### config.mk
export PLATFORM = ihp-sg13g2
export DESIGN_NAME = pipeline_hazard_ctrl
export DESIGN_NICKNAME = d
export VERILOG_FILES = /design/src/rtl/pipeline_hazard_ctrl.sv
export SDC_FILE = /design/constraint.sdc
export NUM_CORES = 1
export LEC_CHECK = 0
export BUFFER_PORTS_ARGS = -buffer_cell sg13g2_buf_1
export CAP_MARGIN = 20
export CELL_PAD_IN_SITES_DETAIL_PLACEMENT = 0
export CELL_PAD_IN_SITES_GLOBAL_PLACEMENT = 1
export CORE_AREA = 20 20 118 121
export DETAILED_ROUTE_END_ITERATION = 12
export DIE_AREA = 0 0 138 141
export PLACE_DENSITY_LB_ADDON = 0.1
export SLEW_MARGIN = 0
export SYNTH_ARGS = -nofsm -noshare
export SYNTH_HDL_FRONTEND = slang
export SYNTH_SLANG_ARGS = --single-unit
### constraint.sdc
create_clock -name clk -period 4.24 [get_ports clk]
set_input_delay 0.636 -clock clk [delete_from_list [all_inputs] [get_ports clk]]
set_output_delay 0.636 -clock clk [all_outputs]
set_load 0.02 [all_outputs]
### src/rtl/pipeline_hazard_ctrl.sv
// -----------------------------------------------------------------------------
// pipeline_hazard_ctrl
//   Central stall/flush sequencer for the 5-stage 16-bit pipeline. It resolves
//   load-use hazards, control-transfer redirects, multi-cycle data-memory
//   accesses and HALT/resume, and keeps saturating stall/flush counters.
//
// Parameters
//   MEM_LAT  data-memory access latency in cycles (>=1; 1 never freezes)
//   CNT_W    width of the performance counters
//
// Ports
//   clk, rst                 clock; asynchronous active-high reset
//   id_rs, id_rt             source register fields of the ID instruction
//   id_uses_rs, id_uses_rt   ID instruction actually reads rs / rt
//   id_jump, id_halt         jump/call or HALT decoded in ID
//   ex_mem_read, ex_rd       EX instruction is a load, and its destination
//   ex_redirect              taken branch/ret/for_loop resolved in EX
//   mem_access               MEM-stage instruction touches data memory
//   resume                   one-cycle pulse that leaves HALT
//   pc_we .. mem_wb_bubble   pipeline register enables / flush / bubble
//   state                    RUN=0, MEM_WAIT=1, HALT=2
//   stall_cnt, flush_cnt     saturating counts of pc_we=0 / if_id_flush=1
// -----------------------------------------------------------------------------
module pipeline_hazard_ctrl #(
  parameter int MEM_LAT = 2,
  parameter int CNT_W   = 16
) (
  input  logic             clk,
  input  logic             rst,
  input  logic [2:0]       id_rs,
  input  logic [2:0]       id_rt,
  input  logic             id_uses_rs,
  input  logic             id_uses_rt,
  input  logic             id_jump,
  input  logic             id_halt,
  input  logic             ex_mem_read,
  input  logic [2:0]       ex_rd,
  input  logic             ex_redirect,
  input  logic             mem_access,
  input  logic             resume,
  output logic             pc_we,
  output logic             if_id_we,
  output logic             if_id_flush,
  output logic             id_ex_stall,
  output logic             id_ex_bubble,
  output logic             ex_mem_stall,
  output logic             mem_wb_bubble,
  output logic [1:0]       state,
  output logic [CNT_W-1:0] stall_cnt,
  output logic [CNT_W-1:0] flush_cnt
);

  typedef enum logic [1:0] {
    RUN      = 2'd0,
    MEM_WAIT = 2'd1,
    HALT     = 2'd2
  } state_t;

  // Wait counter holds the number of extra frozen cycles after the first one.
  localparam int               WCNT_W    = (MEM_LAT > 2) ? $clog2(MEM_LAT - 1) : 1;
  localparam bit               MULTI     = (MEM_LAT > 1);
  localparam logic [WCNT_W-1:0] WCNT_LOAD = MULTI ? WCNT_W'(MEM_LAT - 2) : '0;

  state_t            cur, nxt;
  logic [WCNT_W-1:0] wcnt, wcnt_nxt;
  // Set while a memory access is being waited out without leaving HALT.
  logic              hwait, hwait_nxt;
  logic              load_use;
  logic              freeze;

  assign state = cur;

  assign load_use = ex_mem_read &&
                    ((id_uses_rs && (id_rs == ex_rd)) ||
                     (id_uses_rt && (id_rt == ex_rd)));

  // A MEM_WAIT cycle with wcnt==0 is the release cycle and is not frozen.
  always_comb begin
    freeze = 1'b0;
    case (cur)
      RUN:      freeze = mem_access && MULTI;
      MEM_WAIT: freeze = (wcnt != '0);
      HALT:     freeze = hwait ? (wcnt != '0) : (mem_access && MULTI);
      default:  freeze = 1'b0;
    endcase
  end

  // State register.
  always_ff @(posedge clk or posedge rst) begin
    if (rst) begin
      cur   <= RUN;
      wcnt  <= '0;
      hwait <= 1'b0;
    end else begin
      // NOTE: sequential state uses non-blocking assignments so every register
      // samples the pre-edge values regardless of statement order.
      cur   <= nxt;
      wcnt  <= wcnt_nxt;
      hwait <= hwait_nxt;
    end
  end

  // Next-state logic.
  always_comb begin
    // NOTE: defaults first so every path assigns every signal; no latches.
    nxt       = cur;
    wcnt_nxt  = wcnt;
    hwait_nxt = hwait;
    case (cur)
      RUN: begin
        if (freeze) begin
          nxt      = MEM_WAIT;
          wcnt_nxt = WCNT_LOAD;
        end else if (!ex_redirect && !load_use && id_halt) begin
          nxt = HALT;
        end
      end
      MEM_WAIT: begin
        if (wcnt != '0) wcnt_nxt = wcnt - WCNT_W'(1);
        else            nxt      = RUN;
      end
      HALT: begin
        if (freeze) begin
          if (hwait) begin
            wcnt_nxt = wcnt - WCNT_W'(1);
          end else begin
            hwait_nxt = 1'b1;
            wcnt_nxt  = WCNT_LOAD;
          end
        end else begin
          hwait_nxt = 1'b0;
          if (resume) nxt = RUN;
        end
      end
      default: begin
        nxt       = RUN;
        wcnt_nxt  = '0;
        hwait_nxt = 1'b0;
      end
    endcase
  end

  // Output logic.
  always_comb begin
    pc_we         = 1'b1;
    if_id_we      = 1'b1;
    if_id_flush   = 1'b0;
    id_ex_stall   = 1'b0;
    id_ex_bubble  = 1'b0;
    ex_mem_stall  = 1'b0;
    mem_wb_bubble = 1'b0;
    if (rst) begin
      pc_we    = 1'b0;
      if_id_we = 1'b0;
    end else if (freeze) begin
      // Every stage holds; pending events persist and are seen later.
      pc_we         = 1'b0;
      if_id_we      = 1'b0;
      id_ex_stall   = 1'b1;
      ex_mem_stall  = 1'b1;
      mem_wb_bubble = 1'b1;
    end else begin
      case (cur)
        RUN: begin
          if (ex_redirect) begin
            if_id_flush  = 1'b1;
            id_ex_bubble = 1'b1;
          end else if (load_use || id_halt) begin
            pc_we        = 1'b0;
            if_id_we     = 1'b0;
            id_ex_bubble = 1'b1;
          end else if (id_jump) begin
            if_id_flush = 1'b1;
          end
        end
        HALT: begin
          if (!resume) begin
            pc_we        = 1'b0;
            if_id_we     = 1'b0;
            id_ex_bubble = 1'b1;
          end
        end
        default: ;  // MEM_WAIT release cycle and unused encoding
      endcase
    end
  end

  // Saturating performance counters.
  always_ff @(posedge clk or posedge rst) begin
    // NOTE: only control/status registers are reset here; there is no memory.
    if (rst) begin
      stall_cnt <= '0;
      flush_cnt <= '0;
    end else begin
      if (!pc_we && (stall_cnt != '1))      stall_cnt <= stall_cnt + CNT_W'(1);
      if (if_id_flush && (flush_cnt != '1)) flush_cnt <= flush_cnt + CNT_W'(1);
    end
  end

endmodule
==> results.ini, run 1 <==
[run_status]
status=finished, final reports clean

[worst_setup_path]
cpPeakStageDelay_ns=0.19
cp_slowest_cell=nand4_1
critical_path.cell_chain=buf_1 -> xnor2_1 -> nand4_1 -> a21oi_1 -> nor4_1 -> nor4_1 -> buf_1
cp-start-kind=input pin
r2r_cells=6
reg2reg_slack_ns=2.62
end_kind=primary output
cp_max_fo=3
r2r_end=flush_cnt[6]$_DFFE_PP0P_
arrival_ns=1.48
path_class=in2out
rr_startpoint=state[0]$_DFFE_PP0P_
worstPathRequired_ns=3.60

[logic_synthesis]
muxShareOfSynthArea_pct=2.22
synth_area_per_cell_um2=18.8
synth_compound_area_share_pct=4.82
synthCells=174
synth_xor_area_share_pct=14.2
ys_ff_latch=36
synthSimpleGateAreaFrac_pct=21.4
synth_comb_area_leader=simple AND/OR/NAND/NOR gates
synth_area_um2=3270
yosys_warnings=1
syn-num-nets=193
yosysSeqAreaShare_pct=53.9
synth_cell_type_count=27

[place]
post-place-ws_ns=2.12
port_buffers=59
place_congestion=0.570
dpl.hpwl_um=4960

[sta]
report.final.slew_viol_count=0
max_slew_margin_pct=89.0
setup_slack_ns=2.12
finalHoldViolations=0
max_freq_ghz=0.472
drv_fanout=0
timing.final.crit_share_pct=49.9
finalSetupTns_ns=0
tightestPinTransition_ns=0.276
clock_skew_ns=0.00336
finalCriticalPeriod_ns=2.12
setup-violations-final=0
rsz0062_at_grt=false

[routing]
drc_errors=0
viasPerCell=5.60
firstDrtPassIters=4
wire_per_inst_um=24.6
drt_iter0_markers=54
vias=1390
wl_um=6110
drtAntennaViolNets=0

[min_path]
hold_start=stall_cnt[5]$_DFFE_PP0P_
hp-class=reg2reg
holdPathStages=1
whs_endpoint=stall_cnt[5]$_DFFE_PP0P_

[clock_tree]
cts.sinks=36
cts_buffer_depth=2
cts_tree=built
cts-root-buf=buf_4
cts_setup_buffers=0
clk_pin_slew_ns=0.04
cts_max_level=3
ctsHoldBuffers=0
clock_latency_ns=0.22
cts_resized=0
cts_buffers=9

[final_layout]
mostFrequentLayoutCells=buf_1 (67), dfrbpq_1 (36), xnor2_1 (30)
drive_gt1_share_pct=5.65
fin_nets=265
multiInputGateArea_um2=1400
seq_area_um2=1760
fin_util_pct=40.1
layout_commonest_cell=buf_1
n_fill_cell=615
syn_to_final_growth_pct=17.4
diodes=0

[floorplan]
ioPinCount=60
core_area_um2=9580
rows=26
initial_utilization_pct=34.2
nWellTaps=0
dieArea_um2=19500
die_w_um=138
die_h_um=141

[pwr]
switching_share_pct=24.3
power_density_nw_per_um2=241
pwr-share-seq_pct=63.7
leakage_nw=369
vdd_ir_drop_max_mv=1.42
power_mw=0.925
comb_power_share_pct=18.9
p_clk_share_pct=17.5
power_switching_mw=0.225
p_int_mw=0.700

[run]
drv_cap=0

[global_routing]
grt_pass1_wl_um=9820
track_usage_pct=4.62
antenna_found_initial=0
grt_pass1_vias=1546
grt_overflow=0
grt_start_max_net_pins=9

-- flip-flops by register name, indices dropped and copies added (netlist names) --
signal     flops
flush_cnt     16
hwait          1
stall_cnt     16
state          2
wcnt           1
-- worst max path at each step --
stage | startpoint | to | slack, ns | depth (start not counted)
after floorplan | rst | pc_we | 1.74 | 5
after global placement | mem_access | flush_cnt[6]$_DFFE_PP0P_ | 2.11 | 7
after detailed placement | ex_rd[1] | id_ex_bubble | 2.12 | 7
after CTS | ex_rd[1] | id_ex_bubble | 2.11 | 7
after global routing | ex_rd[1] | id_ex_bubble | 2.03 | 7
final | ex_rd[1] | id_ex_bubble | 2.12 | 7
-- power by group through the flow --
stage | clock, mW | combinational [mW] | sequential, mW
after floorplan | 0 | 0.0909 | 0.621
after global placement | 0 | 0.178 | 0.597
after detailed placement | 0 | 0.180 | 0.596
after CTS | 0.168 | 0.180 | 0.591
after global routing | 0.182 | 0.194 | 0.596
final | 0.162 | 0.174 | 0.589
-- synth_stat cells --
master | count | share of area (%)
inv_1 | 8 | 1.3
xor2_1 | 2 | 0.89
a21o_1 | 3 | 1.2
and2_1 | 7 | 1.9
o21ai_1 | 2 | 0.55
and3_1 | 1 | 0.39
buf_2 | 1 | 0.28
dfrbpq_1 | 36 | 54
buf_4 | 1 | 0.44
nand2b_1 | 6 | 1.7
buf_1 | 3 | 0.67
xnor2_1 | 30 | 13
and4_1 | 3 | 1.3
buf_8 | 1 | 0.72
nor3_1 | 3 | 0.83
a21oi_1 | 6 | 1.7
nor4_1 | 5 | 1.7
nand3_1 | 15 | 4.2
a21oi_2 | 1 | 0.44
and4_2 | 2 | 1.0
nor2b_1 | 4 | 1.1
mux2_1 | 4 | 2.2
nor2_1 | 2 | 0.44
nand2_1 | 14 | 3.1
a22oi_1 | 3 | 0.99
and3_2 | 2 | 0.78
nand4_1 | 9 | 3.0
-- stage by stage --
| step | cells | area, µm² | hold slack [ns] |
|---|---|---|---|
| final | 248 | 3840 | 0.289 |
| after global routing | 248 | 3840 | 0.306 |
| after CTS | 248 | 3840 | 0.293 |
| after detailed placement | 235 | 3690 | 0.282 |
| after global placement | 235 | 3690 | 0.276 |
| after floorplan | 174 | 3270 | 0.269 |
-- worst max-delay path: cells and delay by family --
kind / cells / cell delay (ns)
AO/OA/AOI/OAI: 1 / 0.15
XOR/XNOR: 1 / 0.10
buffers and inverters: 2 / 0.24
AND/OR/NAND/NOR: 3 / 0.36
-- kinds of logic (layout without fill, tap and decap cells) --
group	count (synthesis)	count (layout)
flip-flops	36	36
XOR/XNOR	32	32
buffers and inverters	14	88
AO/OA/AOI/OAI	15	15
AND/OR/NAND/NOR	73	73
multiplexers	4	4
-- per-layer routing --
metal   global-route usage, %  vias to the layer above  part of all wire, %  wire, µm
Metal5                      0                        -                    0         0
Metal4                      0                        0                 0.61        37
Metal3                   7.84                        4                   50      3040
Metal2                   11.0                      613                   50      3030
Metal1                      -                      773                    -         -
-- cell type report --
cell class	count	area share [%]
Sequential cell	36	45.9
Multi-Input combinational cell	124	36.3
Clock inverter	4	0.567
Timing Repair Buffer	67	12.7
Clock buffer	9	3.40
Inverter	8	1.13
No activity file was read; power rests on OpenSTA's default activity.
==> run 2: changes to the inputs <==
clock period = 1.92 ns   (was 4.24 ns; I/O delays follow)
==> run 2 against run 1 <==
Against the previous run: sequential cell count is the same; register-to-register slack worse by 2.3 ns; non-clock buffer count is 1 higher; sequential share of layout area shrank 0.11 points; final area increased by 0.24%; worst hold slack worse by 0.011 ns; wire length increased by 1.2%; sequential power up 120%; die area is the same; combinational power up 120%.
==> results.ini, run 2 (same netlist as run 1, synthesis figures left out) <==
[sta]
finalSetupTns_ns=0  ; unchanged
tightestPinTransition_ns=0.323  ; +0.0474 ns
finalHoldViolations=0  ; unchanged
report.final.slew_viol_count=0  ; unchanged
finalCriticalPeriod_ns=1.63
rsz0062_at_grt=false
drv_fanout=0  ; unchanged
max_slew_margin_pct=87.1  ; -1.9 points
timing.final.crit_share_pct=85.1
setup-violations-final=0  ; unchanged
clock_skew_ns=0.00326  ; -0.000105 ns
hold_ws_ns=0.278  ; -0.0110 ns
setup_slack_ns=0.285  ; -1.84 ns
max_freq_ghz=0.612

[routing]
wl_metal4_um=20  ; -46%
wire_per_inst_um=24.8  ; +0.82%
drt_iter0_markers=60  ; +11%
wl_um=6180  ; +1.2%
viasPerCell=5.64  ; +0.67%
drtAntennaViolNets=0  ; unchanged
wl_metal3_um=3120  ; +2.5%
wl_metal2_um=3040  ; +0.50%
firstDrtPassIters=4  ; unchanged
drc_errors=0  ; unchanged
vias=1405  ; +1.1%

[worst_setup_path]
cp_max_fo=7  ; +4
critical_path.cell_chain=buf_1 -> nor2b_1 -> a22oi_1 -> and4_2 -> nand2_1 -> inv_1 -> buf_1
cpPeakStageDelay_ns=0.22  ; +0.03 ns
path_class=reg2out
worstPathRequired_ns=1.63  ; -1.97 ns
cp_slowest_cell=and4_2
crit_top_cell=buf_1
arrival_ns=1.35  ; -0.13 ns
end_kind=primary output
cp-start-kind=flip-flop

[clock_tree]
cts_resized=0  ; unchanged
cts_setup_buffers=0  ; unchanged
clock_latency_ns=0.22  ; about the same
cts_tree=built
cts_buffers=9  ; unchanged
cts_buffer_depth=2  ; unchanged
cts.sinks=36  ; unchanged
cts_max_level=3  ; unchanged
ctsHoldBuffers=0  ; unchanged
cts-root-buf=buf_4
clk_pin_slew_ns=0.04  ; about the same

[final_layout]
final_area_um2=3850  ; +0.24%
layout_commonest_cell=buf_1
final_cells=249  ; +0.40%
syn_to_final_growth_pct=17.7
diodes=0  ; unchanged
mostFrequentLayoutCells=buf_1 (67), dfrbpq_1 (36), xnor2_1 (30)
fin_util_pct=40.2  ; +0.095 points
fin_nets=266  ; +0.38%
n_fill_cell=614  ; -0.16%
drive_gt1_share_pct=6.02  ; +0.38 points

[pwr]
comb_power_share_pct=19.0  ; about the same
leakage_nw=371  ; +0.48%
power_density_nw_per_um2=529  ; +120%
vdd_ir_drop_max_mv=3.84  ; +170%
p_int_mw=1.55  ; +120%
power_mw=2.04  ; +120%
p_clk_share_pct=17.2  ; -0.3 points
switching_share_pct=24.2  ; -0.15 points
pwr-share-seq_pct=63.8  ; about the same
power_switching_mw=0.492  ; +120%

[place]
post-place-ws_ns=0.248  ; -1.87 ns
place_congestion=0.563  ; -1.2%
dpl.hpwl_um=5000  ; +0.74%
dpl.cell_count=236  ; +0.43%
port_buffers=59  ; unchanged
placed_cell_area_um2=3700  ; +0.25%

[global_routing]
grt_pass1_wl_um=9910  ; +0.89%
grt_overflow=0  ; unchanged
grt_pass1_vias=1551  ; +0.32%
grt_start_max_net_pins=9  ; unchanged
antenna_found_initial=0  ; unchanged
track_usage_pct=4.67  ; +0.047 points

[floorplan]
rows=26  ; unchanged
core_area_um2=9580  ; unchanged
initial_utilization_pct=34.2  ; unchanged
nWellTaps=0  ; unchanged
die_w_um=138  ; unchanged
ioPinCount=60  ; unchanged
die_h_um=141  ; unchanged
dieArea_um2=19500  ; unchanged

[run_status]
status=finished, final reports clean

[min_path]
hp-class=in2reg

[run]
drv_cap=0  ; unchanged

==> run 2: changes by cell type in the layout (fill, tap and decap cells not counted), sizes merged <==
cell,change
buf,+1
==> run 2: per-layer routing <==
metal / share of wire, % / GRT usage (%)
Metal5: 0 / 0
Metal4: 0.32 / 0
Metal3: 50 / 8.29
Metal2: 49 / 10.6
==> run 2: path summary, 6_finish.rpt <==
path	from	cells after the start	slack [ns]	to
worst min-delay path	id_halt	3	0.28	state[1]$_DFFE_PP0P_
max in group asynchronous	rst	5	0.81	stall_cnt[0]$_DFFE_PP0P_
worst max register to register	state[0]$_DFFE_PP0P_	6	0.33	flush_cnt[6]$_DFFE_PP0P_
worst min register to register	flush_cnt[4]$_DFFE_PP0P_	1	0.29	flush_cnt[4]$_DFFE_PP0P_
worst max-delay path	state[1]$_DFFE_PP0P_	7	0.29	if_id_we
min in group asynchronous	rst	2	0.37	hwait$_DFFE_PP0N_
==> run 2: worst max-delay path, delay by kind of cell (launching register included) <==
family / cells / cell delay [ns]
AND/OR/NAND/NOR: 3 / 0.43
flip-flops: 1 / 0.21
AO/OA/AOI/OAI: 1 / 0.13
buffers and inverters: 3 / 0.36
==> run 2: layout make-up <==
class	instances	area, µm²	area share [%]
Sequential cell	36	1760	45.8
Multi-Input combinational cell	124	1400	36.2
Timing Repair Buffer	68	495	12.9
Clock buffer	9	131	3.39
Inverter	8	43.5	1.13
Clock inverter	4	21.8	0.566
==> run 2: power by group through the flow <==
stage | Sequential (mW) | Combinational, mW | Clock (mW)
after global routing | 1.32 | 0.431 | 0.392
after detailed placement | 1.32 | 0.396 | 0
final | 1.30 | 0.388 | 0.350
after floorplan | 1.37 | 0.201 | 0
after global placement | 1.32 | 0.394 | 0
after CTS | 1.30 | 0.398 | 0.367
==> run 3: changes to the inputs <==
BUFFER_PORTS_ARGS = -buffer_cell sg13g2_buf_2   (was -buffer_cell sg13g2_buf_1)
==> run 3 against run 2 <==
Against the previous run: count of clock-buffer cells in the layout stayed put; maximum frequency is 2.7% higher; non-clock buffer count is 1 higher; critical path depth stayed put.
==> results.ini, run 3 (same netlist as run 1, synthesis figures left out) <==
[clock_tree]
clk_pin_slew_ns=0.04  ; about the same
ctsHoldBuffers=0  ; unchanged
cts_buffer_depth=2  ; unchanged
cts_buffers=9  ; unchanged
cts-root-buf=buf_4
cts_setup_buffers=0  ; unchanged
cts_resized=0  ; unchanged
cts.sinks=36  ; unchanged
clock_latency_ns=0.23  ; about the same
cts_max_level=3  ; unchanged
cts_tree=built

[routing]
wl_metal4_um=38  ; +90%
wl_metal3_um=3070  ; -1.5%
top_layer=Metal4
drtAntennaViolNets=0  ; unchanged
viasPerCell=5.66  ; +0.24%
drt_iter0_markers=52  ; -13%
wl_metal2_um=3290  ; +8.1%
drc_errors=0  ; unchanged
wl_um=6400  ; +3.5%
firstDrtPassIters=4  ; unchanged
wire_per_inst_um=25.6  ; +3.1%
vias=1414  ; +0.64%

[final_layout]
fin_util_pct=41.4  ; +1.2 points
drive_gt1_share_pct=29.2  ; +23 points
mostFrequentLayoutCells=buf_2 (59), dfrbpq_1 (36), xnor2_1 (30)
syn_to_final_growth_pct=21.1
layout_commonest_cell=buf_2
diodes=0  ; unchanged
fin_nets=267  ; +0.38%

[pwr]
power_switching_mw=0.506  ; +2.8%
pwr-share-seq_pct=62.6  ; -1.2 points
p_int_mw=1.58  ; +2.2%
p_clk_share_pct=17.2  ; about the same
switching_share_pct=24.3  ; +0.12 points
comb_power_share_pct=20.3  ; +1.3 points
leakage_nw=368  ; -0.65%
vdd_ir_drop_max_mv=3.25  ; -15%
power_density_nw_per_um2=526  ; -0.57%

[min_path]
hold_start=id_halt
holdPathStages=3  ; unchanged
whs_endpoint=state[1]$_DFFE_PP0P_
hp-class=in2reg

[floorplan]
nWellTaps=0  ; unchanged
initial_utilization_pct=34.2  ; unchanged
rows=26  ; unchanged
ioPinCount=60  ; unchanged
die_h_um=141  ; unchanged
dieArea_um2=19500  ; unchanged
core_area_um2=9580  ; unchanged
die_w_um=138  ; unchanged

[worst_setup_path]
critical_path.cell_chain=buf_1 -> nor2b_1 -> a22oi_1 -> and4_2 -> nand2_1 -> inv_1 -> buf_2
arrival_ns=1.30  ; -0.05 ns
reg2reg_slack_ns=0.37  ; +0.04 ns
r2r_end=flush_cnt[6]$_DFFE_PP0P_
cp_max_fo=6  ; -1
rr_startpoint=state[0]$_DFFE_PP0P_
cpPeakStageDelay_ns=0.22  ; about the same
path_class=reg2out
end_kind=primary output
worstPathRequired_ns=1.63  ; about the same
cp_slowest_cell=dfrbpq_1
cp-start-kind=flip-flop
r2r_cells=6  ; unchanged

[sta]
rsz0062_at_grt=false
drv_fanout=0  ; unchanged
timing.final.crit_share_pct=82.9  ; -2.3 points
setup-violations-final=0  ; unchanged
tightestPinTransition_ns=0.259  ; -0.0644 ns
finalHoldViolations=0  ; unchanged
clock_skew_ns=0.00321  ; -0.0000528 ns
finalCriticalPeriod_ns=1.59  ; -0.0434 ns
max_freq_ghz=0.628  ; +2.7%
finalSetupTns_ns=0  ; unchanged
report.final.slew_viol_count=0  ; unchanged
max_slew_margin_pct=89.7  ; +2.6 points

[global_routing]
grt_overflow=0  ; unchanged
antenna_found_initial=0  ; unchanged
grt_pass1_vias=1559  ; +0.52%
grt_start_max_net_pins=9  ; unchanged
track_usage_pct=4.86  ; +0.19 points
grt_pass1_wl_um=10200  ; +3.2%

[place]
dpl.hpwl_um=5200  ; +4.0%
place_congestion=0.587  ; +4.2%
port_buffers=59  ; unchanged

[run_status]
status=finished, final reports clean

[run]
drv_cap=0  ; unchanged

==> run 3: cell count changes in the layout (fill, tap and decap cells not counted), sizes merged <==
cell	change
buf	+1
==> run 3: metal layers <==
layer / vias to the layer above / track usage (%)
Metal1: 782 / -
Metal2: 623 / 12.2
Metal5: - / 0
Metal4: 0 / 0
Metal3: 9 / 7.82
==> run 3: area by class of cell <==
class                           count  area, µm²
Timing Repair Buffer               69        608
Multi-Input combinational cell    124       1400
Clock buffer                        9        131
Clock inverter                      4       21.8
Inverter                            8       43.5
Fill cell                         606       5610
Sequential cell                    36       1760
==> run 3: power groups by stage <==
stage / clock network, mW / registers (mW) / logic, mW
2_1_floorplan: 0 / 1.37 / 0.201
5_1_grt: 0.403 / 1.32 / 0.465
3_3_place_gp: 0 / 1.31 / 0.430
3_5_place_dp: 0 / 1.32 / 0.433
4_1_cts: 0.369 / 1.31 / 0.434
6_report: 0.358 / 1.30 / 0.423
==> run 3: worst max path at each step <==
stage | depth (start not counted) | startpoint | to
global placement | 7 | mem_access | flush_cnt[6]$_DFFE_PP0P_
finish | 7 | state[1]$_DFFE_PP0P_ | if_id_we
detailed placement | 7 | mem_access | flush_cnt[6]$_DFFE_PP0P_
global route | 7 | state[1]$_DFFE_PP0P_ | id_ex_bubble
floorplan | 5 | rst | pc_we
CTS | 7 | state[1]$_DFFE_PP0P_ | id_ex_bubble
==> run 3: critical path, delay by kind of cell, from the launching register on <==
family | cells | cell delay, ns
AO/OA/AOI/OAI | 1 | 0.12
buffers and inverters | 3 | 0.32
flip-flops | 1 | 0.22
AND/OR/NAND/NOR | 3 | 0.41
==> run 3: through the flow <==
stage	hold WS [ns]	instances	area, µm²	worst slack (ns)	power [mW]
global route	0.259	250	3960	0.156	2.19
global placement	0.279	237	3810	0.338	1.74
CTS	0.245	250	3960	0.316	2.11
detailed placement	0.284	237	3810	0.289	1.75
floorplan	0.269	174	3270	0.116	1.57
finish	0.257	250	3960	0.329	2.09
